===== config.mk =====
export PLATFORM = ihp-sg13g2
export DESIGN_NAME = fetch_queue
export DESIGN_NICKNAME = d
export VERILOG_FILES = /design/src/rtl/op_pkg.sv /design/src/rtl/fetch_predecode.sv /design/src/rtl/fetch_queue.sv
export SDC_FILE = /design/constraint.sdc
export NUM_CORES = 2
export LEC_CHECK = 0
export BUFFER_PORTS_ARGS = -buffer_cell sg13g2_buf_4
export CORE_MARGIN = 25
export CORE_UTILIZATION = 45
export CTS_BUF_LIST = sg13g2_buf_16
export CTS_CLUSTER_SIZE = 4
export DETAILED_ROUTE_END_ITERATION = 12
export PLACE_DENSITY = 0.66
export SLEW_MARGIN = 20
export SYNTH_ARGS = -nofsm -noshare
export SYNTH_HDL_FRONTEND = slang
export SYNTH_SLANG_ARGS = --single-unit

===== constraint.sdc =====
create_clock -name clk_in -period 1.35 [get_ports clk_in]
set_input_delay 0.135 -clock clk_in [delete_from_list [all_inputs] [get_ports clk_in]]
set_output_delay 0.135 -clock clk_in [all_outputs]
set_load 0.005 [all_outputs]

===== src/rtl/op_pkg.sv =====
// Shared front-end types: instruction/opcode definitions, the fetch queue entry
// layout and the istable pre-decode function used by fetch and decode.
// Ports: none (package).
package op_pkg;

    localparam int INSTRUCTION_WIDTH  = 32;
    localparam int SUPER_SCALAR_WIDTH = 2;
    localparam int DEQ_CNT_WIDTH      = $clog2(SUPER_SCALAR_WIDTH + 1);
    // Widest PC any queue instance may carry; narrower PCs are zero-extended.
    localparam int FETCH_PC_WIDTH     = 64;
    localparam int OPCODE_WIDTH       = 3;

    typedef enum logic [OPCODE_WIDTH-1:0] {
        OPCODE_UNKNOWN = 3'd0,
        OPCODE_ADD     = 3'd1,
        OPCODE_SUB     = 3'd2,
        OPCODE_B       = 3'd3,
        OPCODE_BL      = 3'd4,
        OPCODE_NOP     = 3'd5
    } opcode_t;

    typedef struct packed {
        logic [INSTRUCTION_WIDTH-1:0] instr;
        logic [FETCH_PC_WIDTH-1:0]    pc;
    } fetch_entry_t;

    // Coarse class of an A64 encoding. ADD/SUB are the non-flag-setting
    // immediate forms (bits 28:23 = 100010, S = 0); bit 30 picks SUB.
    function automatic opcode_t istable(input logic [INSTRUCTION_WIDTH-1:0] instr);
        opcode_t op;
        op = OPCODE_UNKNOWN;
        if (instr[28:23] == 6'b100010 && !instr[29]) begin
            op = instr[30] ? OPCODE_SUB : OPCODE_ADD;
        end else if (instr[31:26] == 6'b000101) begin
            op = OPCODE_B;
        end else if (instr[31:26] == 6'b100101) begin
            op = OPCODE_BL;
        end else if (instr == 32'hD503_201F) begin
            op = OPCODE_NOP;
        end
        return op;
    endfunction

endpackage


===== src/rtl/fetch_predecode.sv =====
// Combinational per-lane opcode tagging of a group of instructions via istable.
// Ports: instr_in (W lanes x 32, lane 0 in the low bits), opcode_out (W lanes
// of opcode_t, same lane order). No state; shared with the decode stage.
module fetch_predecode
    import op_pkg::*;
(
    input  logic [SUPER_SCALAR_WIDTH*INSTRUCTION_WIDTH-1:0] instr_in,
    output logic [SUPER_SCALAR_WIDTH*OPCODE_WIDTH-1:0]      opcode_out
);

    for (genvar i = 0; i < SUPER_SCALAR_WIDTH; i++) begin : g_lane
        assign opcode_out[i*OPCODE_WIDTH +: OPCODE_WIDTH] =
            istable(instr_in[i*INSTRUCTION_WIDTH +: INSTRUCTION_WIDTH]);
    end

endmodule


===== src/rtl/fetch_queue.sv =====
// Circular instruction buffer between fetch and decode; presents the oldest
// W entries (combinational read, one-cycle enqueue-to-dequeue latency).
// Ports: clk_in/rst_in (sync, active-high), flush_in; enq_* group from fetch
// with enq_ready_out (registered-count based); deq_* head window with
// pre-decoded opcodes, deq_count_in consumption; count_out occupancy.
module fetch_queue
    import op_pkg::*;
#(
    parameter int DEPTH    = 8,
    parameter int PC_WIDTH = 64
) (
    input  logic                                            clk_in,
    input  logic                                            rst_in,
    input  logic                                            flush_in,
    input  logic [SUPER_SCALAR_WIDTH-1:0]                   enq_valid_in,
    input  logic [SUPER_SCALAR_WIDTH*INSTRUCTION_WIDTH-1:0] enq_instr_in,
    input  logic [SUPER_SCALAR_WIDTH*PC_WIDTH-1:0]          enq_pc_in,
    output logic                                            enq_ready_out,
    output logic [SUPER_SCALAR_WIDTH-1:0]                   deq_valid_out,
    output logic [SUPER_SCALAR_WIDTH*INSTRUCTION_WIDTH-1:0] deq_instr_out,
    output logic [SUPER_SCALAR_WIDTH*PC_WIDTH-1:0]          deq_pc_out,
    output logic [SUPER_SCALAR_WIDTH*OPCODE_WIDTH-1:0]      deq_opcode_out,
    input  logic [DEQ_CNT_WIDTH-1:0]                        deq_count_in,
    output logic [$clog2(DEPTH+1)-1:0]                      count_out
);

    localparam int W     = SUPER_SCALAR_WIDTH;
    localparam int CW    = $clog2(DEPTH + 1);
    localparam int PTR_W = $clog2(DEPTH);

    // Storage is deliberately not reset; validity comes from count_q alone.
    fetch_entry_t mem_q [DEPTH];

    logic [PTR_W-1:0] head_q, head_d;
    logic [PTR_W-1:0] tail_q, tail_d;
    logic [CW-1:0]    count_q, count_d;

    logic [CW-1:0]    enq_pop, enq_n, deq_avail, deq_n;
    logic [W-1:0]     wr_en;
    logic [PTR_W-1:0] wr_idx [W];
    logic [PTR_W-1:0] rd_idx [W];

    always_comb begin
        enq_ready_out = (count_q <= CW'(DEPTH - W));

        enq_pop   = '0;
        deq_avail = '0;
        for (int i = 0; i < W; i++) begin
            deq_valid_out[i] = (count_q > CW'(i));
            if (enq_valid_in[i])  enq_pop   = enq_pop + CW'(1);
            if (deq_valid_out[i]) deq_avail = deq_avail + CW'(1);
            wr_en[i]  = enq_ready_out && enq_valid_in[i] && !flush_in && !rst_in;
            wr_idx[i] = tail_q + PTR_W'(i);
            rd_idx[i] = head_q + PTR_W'(i);
        end

        enq_n = enq_ready_out ? enq_pop : '0;
        // Over-consumption is illegal; clamp so pointers never pass the tail.
        deq_n = (CW'(deq_count_in) > deq_avail) ? deq_avail : CW'(deq_count_in);

        head_d  = head_q + PTR_W'(deq_n);
        tail_d  = tail_q + PTR_W'(enq_n);
        count_d = count_q + enq_n - deq_n;
        if (flush_in) begin
            head_d  = '0;
            tail_d  = '0;
            count_d = '0;
        end
    end

    always_ff @(posedge clk_in) begin
        if (rst_in) begin
            head_q  <= '0;
            tail_q  <= '0;
            count_q <= '0;
        end else begin
            head_q  <= head_d;
            tail_q  <= tail_d;
            count_q <= count_d;
        end
    end

    always_ff @(posedge clk_in) begin
        for (int i = 0; i < W; i++) begin
            if (wr_en[i]) begin
                mem_q[wr_idx[i]].instr <= enq_instr_in[i*INSTRUCTION_WIDTH +: INSTRUCTION_WIDTH];
                mem_q[wr_idx[i]].pc    <= FETCH_PC_WIDTH'(enq_pc_in[i*PC_WIDTH +: PC_WIDTH]);
            end
        end
    end

    always_comb begin
        for (int i = 0; i < W; i++) begin
            deq_instr_out[i*INSTRUCTION_WIDTH +: INSTRUCTION_WIDTH] = mem_q[rd_idx[i]].instr;
            deq_pc_out[i*PC_WIDTH +: PC_WIDTH] = mem_q[rd_idx[i]].pc[PC_WIDTH-1:0];
        end
    end

    assign count_out = count_q;

    fetch_predecode u_predecode (
        .instr_in   (deq_instr_out),
        .opcode_out (deq_opcode_out)
    );

    // Lane valids must form a contiguous run starting at lane 0.
    assert property (@(posedge clk_in) disable iff (rst_in)
        ((enq_valid_in + W'(1)) & enq_valid_in) == '0);

    // Decode may only consume presented entries.
    assert property (@(posedge clk_in) disable iff (rst_in)
        CW'(deq_count_in) <= deq_avail);

endmodule

==> flow_summary.ini <==
[timing]
slew_viol_final = 0
fmax_ghz = 0.417
setup_tns_ns = -224.10
skew_ns = 0.0131
worstMarginPinSlew_ns = 0.375
setup_ws_ns = -1.05
rsz0062_at_grt = yes
period_share_pct = 178
worst_hold_slack_ns = 0.118
fin_crit_ns = 2.40
relSlewSlack_pct = 85.0
drv_fanout = 1
setup_violations = 956
final_hold_viol_count = 0

[yosys]
syn_avg_cell_area_sq_um = 16.4
ys_ff_latch = 778
synth_compound_area_share_pct = 16.8
ys.flop_type = dfrbpq_1
synth_comb_area_leader = compound AO/OA/AOI/OAI gates
ys_warn_count = 1
synth_xor_area_share_pct = 0.247
synthCells = 5734
synth.distinct_cells = 38
synthMuxAreaShare_pct = 15.5
synth-seq-area-share_pct = 40.6
yosys.area_share.simple_pct = 16.6
synth_area_sq_um = 94000

[global_route]
grt_pass1_wl_mm = 383
grt-busiest-layer = Metal2
grt_pass1_vias = 47829
antenna_found_initial = 4
grt_max_degree = 17
grt_use_metal2_pct = 31.9
use_metal4_pct = 0.412
gr-usage-all-layers_pct = 12.8
use_metal3_pct = 20.1
gr-total-overflow = 0

[clocking]
cts_buffers = 244
cts_sinks = 778
path_clk_slew_ns = 0.02
tritoncts = done
clockBufferDepth = 4
clk_latency_ns = 0.42
cts_max_level = 5
cts-root-buf = buf_16

[placed_design]
dp_hpwl_mm = 201
gp_congestion = 0.540
pre_cts_ws_ns = -0.719
numPortBuffers = 403

[power_and_ir_drop]
power_frac_comb_pct = 19.7
p_leak_nw = 6040
p_clk_share_pct = 39.4
switching_power_w = 0.0194
internal_power_w = 0.0735
seqPwrFrac_pct = 40.9
vdd_drop_max_v = 0.0171
p_per_area_nw_per_um2 = 708
p_sw_share_pct = 20.9

[setup_path]
cp.required_ns = 1.22
rr_startpoint = count_out[1]
endpoint_kind = primary output
arrival_ns = 2.26
worstPathMaxFanout = 7
crit_start = head_q[1]
worstSetupStartpointType = flop
reg2reg_depth = 12
path_class = reg -> out

[routing]
ant_nets = 0
drt_wl_total_mm = 264
dr.pass1.iters = 5
drt_iter0_markers = 3257
drcViolationCount = 0
viasPerCell = 6.09
wl_per_cell_um = 32.9
vias = 48788

[floorplan]
core_area_sq_um = 207000
die_h_um = 507
io_pins = 404
dieArea_sq_um = 257000
die_w_um = 507
initial_utilization_pct = 45.4
n_tap_cell = 0
rows = 120

[cells_and_area]
drive_gt1_share_pct = 19.3
antennaDiodeCount = 0
syn2layout_area_growth_pct = 39.6
final_nets = 8200
finish.utilization_pct = 63.4

[run_status]
violations = max-fanout violations, negative setup slack
outcome = finished, violations left

[hold_path]
hold_class = in -> reg
hold_path_depth = 6
hold_start = deq_count_in[1]

[job]
maxCapViolations = 0
metrics by stage:
| stage | area, sq um | power [W] | cells |
|---|---|---|---|
| 3_3_place_gp | 112000 | 0.0540 | 7479 |
| 3_5_place_dp | 112000 | 0.0545 | 7489 |
| 6_report | 131000 | 0.0929 | 8009 |
| 2_1_floorplan | 100000 | 0.0475 | 6511 |
| 5_1_grt | 131000 | 0.0956 | 8009 |
| 4_1_cts | 129000 | 0.0920 | 7973 |
layer usage:
metal | share of wire (%) | vias to the layer above | wire length, um
Metal1 | - | 24343 | -
Metal2 | 52 | 22689 | 137000
Metal3 | 43 | 1722 | 113000
Metal4 | 5.0 | 34 | 13300
Metal5 | 0.16 | - | 419
cells in the final DEF, fill, tap and decap left out, types with 8 or more instances in the layout:
cell              n
nor4_2           11
mux2_2           21
buf_4           563
buf_2           220
xnor2_1          15
nand2_1         453
tiehi           778
a221oi_1         31
nand2_2          16
a22oi_1          27
a21oi_2          10
a21o_1            8
nand3_1          20
o21ai_1         446
mux2_1          409
buf_16          345
nor2_2           12
and2_1          413
nand2b_1         36
inv_1            38
buf_1           552
mux4_1          178
nor2b_1         392
dfrbpq_1        777
buf_8           328
a21oi_1        1186
or2_1            11
nor3_1           11
dlygate4sd3_1   194
nor2_1          450
nand3b_1         11
flip-flops by register name, indices dropped and copies added (netlist names):
name / flops
head_q: 3
count_out: 4
tail_q: 3
mem_q: 768
power groups by stage:
stage	Clock, W	Sequential (W)	Combinational (W)
floorplan	0	0.0374	0.0101
finish	0.0366	0.0380	0.0183
global placement	0	0.0380	0.0160
global route	0.0377	0.0383	0.0197
CTS	0.0366	0.0380	0.0175
detailed placement	0	0.0381	0.0163
layout make-up:
class,count,area [sq um]
Clock buffer,247,11200
Clock inverter,7,39.9
Fill cell,9887,75900
Inverter,35,214
Multi-Input combinational cell,4209,46400
Sequential cell,778,38100
Tie cell,778,5650
Timing Repair Buffer,1955,29500
timing repair:
action / in CTS / in global routing
setup buffers: 37 / 58
setup endpoints to repair: 961 / 972
cloned: 0 / 0
hold buffers: 194 / 0
pin swaps: 22 / 54
resized for setup: 334 / 208
hold endpoints to repair: 772 / 0
Yosys cell counts (145+ instances only):
cell type,count,area share [%]
buf_4,178,2.7
nand2_1,468,3.6
buf_2,145,1.4
mux4_1,178,7.2
and2_1,414,4.0
mux2_1,430,8.3
o21ai_1,446,4.3
buf_8,164,4.1
nor2b_1,396,3.8
nor2_1,458,3.5
dfrbpq_1,778,41
buf_1,221,1.7
a21oi_1,1196,12
worst paths after layout:
kind	endpoint	slack, ns
setup / recovery	deq_opcode_out[5]	-1.05
hold / removal	count_out[2]	0.12
setup reg to reg	mem_q[4][24]	-0.38
hold reg to reg	mem_q[7][32]	0.33
worst max-delay path, stage by stage, from the launching register on:
cell and delay, ns:
dfrbpq_2 0.19, buf_8 0.09, buf_16 0.08, mux2_1 0.16, a221oi_1 0.10, o21ai_1 0.24, buf_2 0.14, nand4_1 0.11
nor4_2 0.25, nand4_1 0.24, o21ai_1 0.09, buf_4 0.12
kinds of logic (layout without fill, tap and decap cells):
kind of cell    Yosys count  in the layout
compound gates         1709           1709
xor+xnor                 16             16
buf+inv                 746           2244
flops                   778            778
mux                     608            608
other cells               1            778
simple gates           1876           1876
Note: power is estimated with default switching activity, not from simulation.
